==> config.mk <==
export PLATFORM = ihp-sg13g2
export DESIGN_NAME = hazard_ctrl_flat
export DESIGN_NICKNAME = d
export VERILOG_FILES = /design/src/rtl/hazard_ctrl_if.sv /design/src/rtl/hazard_ctrl.sv /design/src/flat_wrapper.sv
export SDC_FILE = /design/constraint.sdc
export NUM_CORES = 1
export LEC_CHECK = 0
export BUFFER_PORTS_ARGS = -buffer_cell sg13g2_buf_2
export CORE_MARGIN = 20
export CORE_UTILIZATION = 30
export DETAILED_ROUTE_END_ITERATION = 12
export PLACE_DENSITY = 0.72
export REMOVE_ABC_BUFFERS = 1
export SYNTH_ARGS = -nofsm -noshare
export SYNTH_HDL_FRONTEND = slang
export SYNTH_SLANG_ARGS = --single-unit
==> constraint.sdc <==
create_clock -name clk -period 1.1 [get_ports clk]
set_clock_uncertainty 0.1 [all_clocks]
set_input_delay 0.22 -clock clk [delete_from_list [all_inputs] [get_ports clk]]
set_output_delay 0.22 -clock clk [all_outputs]
set_load 0.01 [all_outputs]
==> src/rtl/hazard_ctrl_if.sv <==
// Hazard-unit interface: bundles the pipeline-side inputs and the stall/forward
// outputs of hazard_ctrl.
//   master : pipeline side, drives register ids / enables, receives controls
//   slave  : hazard_ctrl side
// Parameters: REG_AW register-address width, CNT_W stall-counter width.
interface hazard_ctrl_if #(
  parameter int unsigned REG_AW = 5,
  parameter int unsigned CNT_W  = 32
);
  logic              BranchD;
  logic [REG_AW-1:0] RsD, RtD;
  logic [REG_AW-1:0] RsE, RtE;
  logic [REG_AW-1:0] WriteRegE;
  logic              RegWriteE, MemToRegE;
  logic [REG_AW-1:0] WriteRegM;
  logic              RegWriteM, MemToRegM;
  logic [REG_AW-1:0] WriteRegW;
  logic              RegWriteW;
  logic              MdStartE;
  logic              MdUseD;
  logic              StallF, StallD, FlushE;
  logic              ForwardAD, ForwardBD;
  logic [1:0]        ForwardAE, ForwardBE;
  logic              MdBusy;
  logic [CNT_W-1:0]  StallCount;

  modport master (
    output BranchD, RsD, RtD, RsE, RtE, WriteRegE, RegWriteE, MemToRegE,
           WriteRegM, RegWriteM, MemToRegM, WriteRegW, RegWriteW, MdStartE, MdUseD,
    input  StallF, StallD, FlushE, ForwardAD, ForwardBD, ForwardAE, ForwardBE,
           MdBusy, StallCount
  );

  modport slave (
    input  BranchD, RsD, RtD, RsE, RtE, WriteRegE, RegWriteE, MemToRegE,
           WriteRegM, RegWriteM, MemToRegM, WriteRegW, RegWriteW, MdStartE, MdUseD,
    output StallF, StallD, FlushE, ForwardAD, ForwardBD, ForwardAE, ForwardBE,
           MdBusy, StallCount
  );
endinterface

==> src/rtl/hazard_ctrl.sv <==
// hazard_ctrl: pipeline hazard unit for a 5-stage MIPS-style core.
// Produces operand forwarding selects for Execute and Decode-compare, load-use,
// branch and mult/div stalls, a mult/div busy tracker and an optional
// stall-cycle performance counter.
// Ports:
//   clk   : rising-edge clock
//   rst_n : asynchronous active-low reset (clears busy tracker and counter)
//   hz    : hazard_ctrl_if.slave (pipeline inputs, stall/forward outputs)
// Parameters: REG_AW register-address width, MD_LAT mult/div busy cycles
//   (1..15), CNT_W stall-counter width (must match the interface).
// Build option: define HAZARD_PERF_CNT_EN to enable the saturating StallCount
//   counter; otherwise StallCount is tied to zero.
module hazard_ctrl #(
  parameter int unsigned REG_AW = 5,
  parameter int unsigned MD_LAT = 4,
  parameter int unsigned CNT_W  = 32
) (
  input  logic         clk,
  input  logic         rst_n,
  hazard_ctrl_if.slave hz
);

  localparam logic [REG_AW-1:0] RegZero = '0;
  localparam logic [3:0]        MdLat   = 4'(MD_LAT);

  logic       rs_d_nz, rt_d_nz, rs_e_nz, rt_e_nz;
  logic       lwstall, brstall, mdstall, stall;
  logic [3:0] md_cnt_q, md_cnt_d;
  logic       md_busy;

  // Register 0 is hardwired, so a zero source never creates a hazard.
  assign rs_d_nz = (hz.RsD != RegZero);
  assign rt_d_nz = (hz.RtD != RegZero);
  assign rs_e_nz = (hz.RsE != RegZero);
  assign rt_e_nz = (hz.RtE != RegZero);

  // Execute-stage forwarding; Memory result is newer than Writeback.
  always_comb begin
    hz.ForwardAE = 2'b00;
    if (rs_e_nz && hz.RegWriteM && (hz.WriteRegM == hz.RsE))      hz.ForwardAE = 2'b10;
    else if (rs_e_nz && hz.RegWriteW && (hz.WriteRegW == hz.RsE)) hz.ForwardAE = 2'b01;

    hz.ForwardBE = 2'b00;
    if (rt_e_nz && hz.RegWriteM && (hz.WriteRegM == hz.RtE))      hz.ForwardBE = 2'b10;
    else if (rt_e_nz && hz.RegWriteW && (hz.WriteRegW == hz.RtE)) hz.ForwardBE = 2'b01;
  end

  assign hz.ForwardAD = rs_d_nz && hz.RegWriteM && (hz.WriteRegM == hz.RsD);
  assign hz.ForwardBD = rt_d_nz && hz.RegWriteM && (hz.WriteRegM == hz.RtD);

  assign lwstall = hz.MemToRegE &&
                   ((rs_d_nz && (hz.RtE == hz.RsD)) || (rt_d_nz && (hz.RtE == hz.RtD)));

  // Branch compares in Decode: an ALU result still in Execute or a load still
  // in Memory cannot be forwarded in time.
  assign brstall = hz.BranchD &&
                   ((hz.RegWriteE && ((rs_d_nz && (hz.WriteRegE == hz.RsD)) ||
                                      (rt_d_nz && (hz.WriteRegE == hz.RtD)))) ||
                    (hz.MemToRegM && ((rs_d_nz && (hz.WriteRegM == hz.RsD)) ||
                                      (rt_d_nz && (hz.WriteRegM == hz.RtD)))));

  // Busy counter: (re)load on issue, otherwise count down to zero.
  always_comb begin
    md_cnt_d = md_cnt_q;
    if (hz.MdStartE)             md_cnt_d = MdLat;
    else if (md_cnt_q != 4'd0)   md_cnt_d = md_cnt_q - 4'd1;
  end

  always_ff @(posedge clk or negedge rst_n) begin
    if (!rst_n) md_cnt_q <= 4'd0;
    else        md_cnt_q <= md_cnt_d;
  end

  assign md_busy   = (md_cnt_q != 4'd0);
  assign hz.MdBusy = md_busy;

  // The issue cycle itself also stalls a dependent Decode instruction.
  assign mdstall = hz.MdUseD && (md_busy || hz.MdStartE);

  assign stall     = lwstall || brstall || mdstall;
  assign hz.StallF = stall;
  assign hz.StallD = stall;
  assign hz.FlushE = stall;

`ifdef HAZARD_PERF_CNT_EN
  logic [CNT_W-1:0] stall_cnt_q, stall_cnt_d;

  // Saturating count of stalled Decode cycles.
  always_comb begin
    stall_cnt_d = stall_cnt_q;
    if (stall && (stall_cnt_q != {CNT_W{1'b1}})) stall_cnt_d = stall_cnt_q + CNT_W'(1);
  end

  always_ff @(posedge clk or negedge rst_n) begin
    if (!rst_n) stall_cnt_q <= '0;
    else        stall_cnt_q <= stall_cnt_d;
  end

  assign hz.StallCount = stall_cnt_q;
`else
  assign hz.StallCount = {CNT_W{1'b0}};
`endif

endmodule
==> src/flat_wrapper.sv <==
// flat-port wrapper written by rule: the top's interface ports become plain ports
module hazard_ctrl_flat 
#(
  parameter int unsigned REG_AW = 5,
  parameter int unsigned MD_LAT = 4,
  parameter int unsigned CNT_W  = 32
)
  (clk, rst_n, hz_BranchD, hz_RsD, hz_RtD, hz_RsE, hz_RtE, hz_WriteRegE, hz_RegWriteE, hz_MemToRegE, hz_WriteRegM, hz_RegWriteM, hz_MemToRegM, hz_WriteRegW, hz_RegWriteW, hz_MdStartE, hz_MdUseD, hz_StallF, hz_StallD, hz_FlushE, hz_ForwardAD, hz_ForwardBD, hz_ForwardAE, hz_ForwardBE, hz_MdBusy, hz_StallCount);
  hazard_ctrl_if #(.REG_AW(REG_AW), .CNT_W(CNT_W)) hz_i ();
  input  logic clk;
  input  logic rst_n;
  input wire logic [$bits(hz_i.BranchD)-1:0] hz_BranchD;
  input wire logic [$bits(hz_i.RsD)-1:0] hz_RsD;
  input wire logic [$bits(hz_i.RtD)-1:0] hz_RtD;
  input wire logic [$bits(hz_i.RsE)-1:0] hz_RsE;
  input wire logic [$bits(hz_i.RtE)-1:0] hz_RtE;
  input wire logic [$bits(hz_i.WriteRegE)-1:0] hz_WriteRegE;
  input wire logic [$bits(hz_i.RegWriteE)-1:0] hz_RegWriteE;
  input wire logic [$bits(hz_i.MemToRegE)-1:0] hz_MemToRegE;
  input wire logic [$bits(hz_i.WriteRegM)-1:0] hz_WriteRegM;
  input wire logic [$bits(hz_i.RegWriteM)-1:0] hz_RegWriteM;
  input wire logic [$bits(hz_i.MemToRegM)-1:0] hz_MemToRegM;
  input wire logic [$bits(hz_i.WriteRegW)-1:0] hz_WriteRegW;
  input wire logic [$bits(hz_i.RegWriteW)-1:0] hz_RegWriteW;
  input wire logic [$bits(hz_i.MdStartE)-1:0] hz_MdStartE;
  input wire logic [$bits(hz_i.MdUseD)-1:0] hz_MdUseD;
  output wire logic [$bits(hz_i.StallF)-1:0] hz_StallF;
  output wire logic [$bits(hz_i.StallD)-1:0] hz_StallD;
  output wire logic [$bits(hz_i.FlushE)-1:0] hz_FlushE;
  output wire logic [$bits(hz_i.ForwardAD)-1:0] hz_ForwardAD;
  output wire logic [$bits(hz_i.ForwardBD)-1:0] hz_ForwardBD;
  output wire logic [$bits(hz_i.ForwardAE)-1:0] hz_ForwardAE;
  output wire logic [$bits(hz_i.ForwardBE)-1:0] hz_ForwardBE;
  output wire logic [$bits(hz_i.MdBusy)-1:0] hz_MdBusy;
  output wire logic [$bits(hz_i.StallCount)-1:0] hz_StallCount;
  assign hz_i.BranchD = hz_BranchD;
  assign hz_i.RsD = hz_RsD;
  assign hz_i.RtD = hz_RtD;
  assign hz_i.RsE = hz_RsE;
  assign hz_i.RtE = hz_RtE;
  assign hz_i.WriteRegE = hz_WriteRegE;
  assign hz_i.RegWriteE = hz_RegWriteE;
  assign hz_i.MemToRegE = hz_MemToRegE;
  assign hz_i.WriteRegM = hz_WriteRegM;
  assign hz_i.RegWriteM = hz_RegWriteM;
  assign hz_i.MemToRegM = hz_MemToRegM;
  assign hz_i.WriteRegW = hz_WriteRegW;
  assign hz_i.RegWriteW = hz_RegWriteW;
  assign hz_i.MdStartE = hz_MdStartE;
  assign hz_i.MdUseD = hz_MdUseD;
  assign hz_StallF = hz_i.StallF;
  assign hz_StallD = hz_i.StallD;
  assign hz_FlushE = hz_i.FlushE;
  assign hz_ForwardAD = hz_i.ForwardAD;
  assign hz_ForwardBD = hz_i.ForwardBD;
  assign hz_ForwardAE = hz_i.ForwardAE;
  assign hz_ForwardBE = hz_i.ForwardBE;
  assign hz_MdBusy = hz_i.MdBusy;
  assign hz_StallCount = hz_i.StallCount;
  hazard_ctrl #(.REG_AW(REG_AW), .MD_LAT(MD_LAT), .CNT_W(CNT_W)) u_core (.clk(clk), .rst_n(rst_n), .hz(hz_i));
endmodule
==> results of run 1 <==
[final cells by class]
type | count | share of cell area
clock buffer | 3 | 0.0140
inverter | 2 | 0.00350
multi-input combinational | 101 | 0.428
sequential | 4 | 0.0631
tie | 32 | 0.0748
timing repair buffer | 94 | 0.416
[logic make-up after synthesis]
| logic type | share of synthesized area |
|---|---|
| other | 0.00423 |
| buffers and inverters | 0.150 |
| AOI/OAI and AO/OA | 0.0286 |
| DFF | 0.114 |
| and+or+nand+nor | 0.279 |
| xor gates and xnor gates | 0.423 |
[timing repair]
action                                  4_1_cts  5_1_grt
resized for setup                            48        5
gates cloned                                  0        0
pin swaps                                    16        6
setup buffers                                 1        0
hold buffers                                  0        0
endpoints found under the setup margin        9       10
[worst max path at each step]
stage | startpoint | to | slack, ps | cells past startpoint
final | hz_RtD[0] | hz_StallF | -260 | 7
after floorplan | hz_RtD[4] | hz_FlushE | -180 | 5
after global placement | hz_RsD[2] | hz_StallF | -270 | 7
after global routing | hz_RsD[4] | hz_StallF | -340 | 7
after CTS | hz_RsD[4] | hz_StallD | -270 | 7
after detailed placement | hz_RsD[2] | hz_StallD | -290 | 7
[placed cells by master (no fill, tap or decap)]
cell / instances
buf_2: 41
xnor2_1: 36
tielo: 32
buf_1: 31
xor2_1: 14
buf_8: 11
buf_16: 9
nor4_2: 7
nand2_1: 6
nor4_1: 6
nand3_1: 6
nand4_1: 5
buf_4: 5
nor2b_2: 4
dfrbpq_1: 4
o21ai_1: 3
inv_1: 2
or4_2: 2
nor2_2: 2
and2_1: 2
nor2_1: 2
nor3_2: 1
a21o_1: 1
nor2b_1: 1
or3_1: 1
nor3_1: 1
a21oi_1: 1
[power groups by stage]
stage	combinational [mW]	sequential, mW	clock, mW
floorplan	0.150	0.224	0
global placement	0.317	0.222	0
detailed placement	0.322	0.223	0
CTS	0.410	0.221	0.139
global route	0.457	0.224	0.150
finish	0.423	0.223	0.139
[through the flow]
stage	cells	hold slack (ps)	setup TNS, ps
2_1_floorplan	139	168	-562
3_3_place_gp	232	187	-2030
3_5_place_dp	232	188	-2100
4_1_cts	236	161	-1620
5_1_grt	236	158	-2280
6_report	236	161	-1660
[per-layer routing]
layer / global-route usage / vias to the layer above / wire length (um)
Metal1: - / 608 / -
Metal4: 0 / 0 / 27
Metal2: 0.160 / 417 / 3420
Metal3: 0.0826 / 6 / 2290
Metal5: 0 / - / 0
==> results.json, run 1 <==
{
  "status": "finished with violations",
  "violations": "setup timing",
  "p_leak_nw": 172,
  "postSynthAreaPerCell_um2": 12.1,
  "largest_register_ffs": 4,
  "power.total_mw": 0.785,
  "ant_nets": 0,
  "ys_top_cells_by_area": "xnor2_1 (30%), buf_1 (14%), xor2_1 (12%), dfrbpq_1 (11%), nor4_1 (7.0%)",
  "internal-power_mw": 0.560,
  "syn-cell-area_um2": 1710,
  "grt_max_degree": 6,
  "place_area_um2": 2490,
  "cpPeakStageDelay_ps": 150,
  "stdcell_area_um2": 3110,
  "first_iter_violations": 44,
  "synth_most_common_cell": "xnor2_1",
  "place.gp.congestion": 0.564,
  "ys_seq_area_frac": 0.114,
  "fp-row-count": 19,
  "post-route-period-util": 1.24,
  "yosysWarnings": 1,
  "via_per_inst": 4.37,
  "report.final.slew_viol_count": 0,
  "reg2reg_from": "u_core.md_cnt_q[2]",
  "largest_register": "u_core.md_cnt_q",
  "final.fill_count": 302,
  "portBuffers": 54,
  "antenna_found_initial": 0,
  "cp.required_ps": 780,
  "dieArea_um2": 13400,
  "cp_common_cell": "buf_2",
  "cp-start-kind": "primary input",
  "pre_cts_ws_ps": -290,
  "drive_gt1_frac": 0.347,
  "max-slew-margin-rel": 0.933,
  "dr.pass1.iters": 4,
  "syn2layout_area_growth_pct": 81.2,
  "clkTransAtPathRegs_ps": 30,
  "finish.net_count": 283,
  "multiInputGateArea_um2": 1330,
  "n_tap_cell": 0,
  "pin_count": 87,
  "dp.final_hpwl_mm": 4.77,
  "root_buffer": "buf_4",
  "final-seq-area_um2": 196,
  "slowest_stage": "nand4_1",
  "n_antenna_cell": 0,
  "p_comb_frac": 0.539,
  "r2r_cells": 5,
  "grt_usage": 0.0580,
  "tritoncts": "done",
  "final_util": 0.574,
  "setup_viol": 9,
  "cts-htree-levels": 1,
  "critPathKind": "in2out",
  "seqPwrFrac": 0.284,
  "hold_path.class": "in2async",
  "grt_remaining_overflow": 0,
  "critPathTopFamily": "simple AND/OR/NAND/NOR gates",
  "maxCapViolations": 0,
  "postLayoutSetupSlackWorst_ps": -264,
  "switching_power_mw": 0.224,
  "cts.sinks": 4,
  "endpoint_kind": "primary output",
  "ir_worst_vdd_mv": 1.87,
  "synth.cells.most_frequent": "xnor2_1 (36), buf_1 (34), xor2_1 (14)",
  "reg2reg_to": "u_core.md_cnt_q[1]",
  "finalHoldViolCount": 0,
  "worst_ep_arrival_time_ps": 1040,
  "clockPowerShare": 0.177,
  "initial_utilization": 0.317,
  "dominantRegCellSynth": "dfrbpq_1",
  "grt_pass1_vias": 1138,
  "worstSkewPairLatency_ps": 160,
  "synthesis.instances": 142,
  "drt_drc_violations_left": 0,
  "worst_pin_slew_ps": 169,
  "reg_top3": "u_core.md_cnt_q: 4 flops",
  "vias": 1031,
  "grt_pass1_wl_mm": 8.45,
  "synth.distinct_cells": 21,
  "sw_frac_of_total": 0.286,
  "grt_setup_unrepaired": "yes",
  "die_h_um": 116,
  "wire_per_inst_um": 24.3,
  "fp.dieW_um": 116,
  "wl_mm": 5.73,
  "ys_ff_latch": 4,
  "critPathBufInv": 2,
  "core_um2": 5410,
  "synth_top_cell_by_area": "xnor2_1",
  "path_cells": "buf_2, nor4_2, nor2b_2, or4_2, a21o_1, nand4_1, buf_2",
  "fmaxAchievable_ghz": 0.733,
  "reg2reg_slack_ps": 300,
  "cts_buffer_depth": 2,
  "cts_made_buffers": 3,
  "drv_fanout": 0,
  "powerDensity_nw_per_um2": 253,
  "cp_max_fo": 4,
  "layout_min_cycle_time_ps": 1360,
  "yosys.area.top_type_share": 0.305
}
No activity file was read; power rests on OpenSTA's default activity.
==> run 2: changes to the inputs <==
--- a/config.mk
+++ b/config.mk
@@ -9,7 +9,7 @@
 export CORE_MARGIN = 20
 export CORE_UTILIZATION = 30
 export DETAILED_ROUTE_END_ITERATION = 12
-export PLACE_DENSITY = 0.72
+export PLACE_DENSITY = 0.7
 export REMOVE_ABC_BUFFERS = 1
 export SYNTH_ARGS = -nofsm -noshare
 export SYNTH_HDL_FRONTEND = slang
==> constraint.sdc (replaced) <==
create_clock -name clk -period 1.4 [get_ports clk]
set_clock_uncertainty 0.1 [all_clocks]
set_input_delay 0.28 -clock clk [delete_from_list [all_inputs] [get_ports clk]]
set_output_delay 0.28 -clock clk [all_outputs]
set_load 0.01 [all_outputs]
==> run 2 against run 1 <==
The flow still finishes with violations (setup timing); hold slack gained 17 ps; sequential power shrank 20%; critical path depth is the same; total power shrank 26%; global-route usage shrank 0.51 points; critical path type unchanged; critical endpoint is now hz_StallD; largest cell class unchanged; largest power group unchanged.
==> results.json, run 2 (synthesis gave the netlist of run 1 again) <==
{
  "status": "finished with violations",
  "violations": "setup timing",
  "hold_depth": 2,
  "syn2layout_area_growth_pct": 69.4,
  "dp.final_hpwl_mm": 4.72,
  "report.final.slew_viol_count": 0,
  "max-slew-margin-rel": 0.930,
  "fmaxAchievable_ghz": 0.662,
  "portBuffers": 54,
  "hold_path.class": "in2reg",
  "largest_register_ffs": 4,
  "setup_viol": 3,
  "wl_mm": 5.48,
  "cts-htree-levels": 1,
  "via_per_inst": 4.47,
  "postLayoutSetupSlackWorst_ps": -110,
  "grt_setup_unrepaired": "yes",
  "use_metal3": 0.0763,
  "ant_nets": 0,
  "initial_utilization": 0.317,
  "cp_max_fo": 3,
  "cts.sinks": 4,
  "root_buffer": "buf_4",
  "cts-hold-fix-buffers": 0,
  "final_util": 0.537,
  "antenna_found_initial": 0,
  "final.fill_count": 327,
  "maxCapViolations": 0,
  "powerDensity_nw_per_um2": 201,
  "reg_top3": "u_core.md_cnt_q: 4 flops",
  "worst_pin_slew_ps": 174,
  "cp.depth": 7,
  "p_leak_nw": 179,
  "grt_max_degree": 6,
  "endpoint_kind": "primary output",
  "path_cells": "buf_16, nor4_2, nor2b_2, or4_2, a21o_1, nand4_1, buf_2",
  "dieArea_um2": 13400,
  "critPathKind": "in2out",
  "pin_count": 87,
  "clkTransAtPathRegs_ps": 30,
  "tritoncts": "done",
  "worst_ep_arrival_time_ps": 1130,
  "layout_commonest_cell": "buf_2",
  "cp-start-kind": "primary input",
  "grt_use_metal2": 0.145,
  "place.gp.congestion": 0.558,
  "critPathTopFamily": "simple AND/OR/NAND/NOR gates",
  "fp-row-count": 19,
  "n_tap_cell": 0,
  "wire_per_inst_um": 24.1,
  "critPathBufInv": 2,
  "worstSkewPairLatency_ps": 150,
  "busiest_layer": "Metal2",
  "cp.required_ps": 1020,
  "cts_made_buffers": 3,
  "cts_buffer_depth": 2,
  "fp.dieW_um": 116,
  "core_um2": 5410,
  "post-route-period-util": 1.08,
  "drv_fanout": 0,
  "vias": 1014,
  "drt_drc_violations_left": 0,
  "final_cell_mix": "buf_2 (40), xnor2_1 (36), tielo (32)",
  "die_h_um": 116,
  "dr.pass1.iters": 4,
  "cpPeakStageDelay_ps": 160,
  "first_iter_violations": 29,
  "drive_gt1_frac": 0.335,
  "r2r_cells": 5,
  "ir_worst_vdd_mv": 2.70,
  "finalHoldViolCount": 0,
  "largest_register": "u_core.md_cnt_q",
  "grt.metal4_usage": 0,
  "slowest_stage": "nand4_1",
  "hold-worst-slack_ps": 178,
  "layout_min_cycle_time_ps": 1510,
  "grt_remaining_overflow": 0,
  "finish.net_count": 274,
  "n_antenna_cell": 0,
  "grt_pass1_wl_mm": 7.79,
  "grt_pass1_vias": 1098,
  "grt_usage": 0.0530
}
-- run 2: changes by cell type in the layout (fill, tap and decap cells not counted) --
cell and delta:
nor3_2 -1, buf_16 -3, nor3_1 +1, buf_1 -5
nor2_1 +1, buf_8 -1, buf_4 +1, buf_2 -1
nor2_2 -1
-- run 2: area by class of cell --
| class | count | area, um2 | share of cell area |
|---|---|---|---|
| Tie cell | 32 | 232 | 0.0800 |
| Multi-Input combinational cell | 101 | 1320 | 0.454 |
| Timing Repair Buffer | 85 | 1100 | 0.380 |
| Sequential cell | 4 | 196 | 0.0675 |
| Inverter | 2 | 10.9 | 0.00375 |
| Clock buffer | 3 | 43.5 | 0.0150 |
-- run 2: path summary, 6_finish.rpt --
kind | slack, ps | startpoint | to
setup reg to reg | 520 | u_core.md_cnt_q[0] | u_core.md_cnt_q[1]
min in group asynchronous | 220 | rst_n | u_core.md_cnt_q[2]
max in group asynchronous | 960 | rst_n | u_core.md_cnt_q[0]
setup / recovery | -110 | hz_RsD[3] | hz_StallD
hold reg to reg | 200 | u_core.md_cnt_q[3] | u_core.md_cnt_q[3]
hold / removal | 180 | hz_MdStartE | u_core.md_cnt_q[1]
-- run 2: stage by stage --
| step | worst slack (ps) | total power, mW | area, um2 | cells | setup TNS [ps] |
|---|---|---|---|---|---|
| after floorplan | 3.56 | 0.294 | 1690 | 139 | 0 |
| after global placement | -90.7 | 0.415 | 2420 | 223 | -405 |
| after detailed placement | -140 | 0.419 | 2420 | 223 | -563 |
| after CTS | -120 | 0.546 | 2610 | 226 | -357 |
| after global routing | -163 | 0.616 | 2900 | 227 | -548 |
| final | -110 | 0.583 | 2900 | 227 | -327 |
-- run 2: worst reg2reg max path, stage by stage (launching register included) --
cell	delay, ps
dfrbpq_1	210
nor3_1	150
nand2_1	100
buf_1	110
nand2_1	50
a21oi_1	60
-- run 2: where the power goes --
part           switching [mW]  internal [mW]  total [mW]
Combinational           0.129          0.169       0.298
Clock                  0.0296         0.0777       0.107
Sequential            0.00804          0.170       0.178
-- run 2: timing repair --
item | in CTS | in global routing
setup buffers | 0 | 1
resized for setup | 15 | 22
pin swaps | 6 | 14
endpoints found under the setup margin | 7 | 9
-- run 2: routing by layer --
metal | share of wire | vias up | wire [um]
Metal3 | 0.39 | 8 | 2160
Metal5 | 0 | - | 0
Metal1 | - | 591 | -
Metal2 | 0.60 | 415 | 3270
Metal4 | 0.0073 | 0 | 40
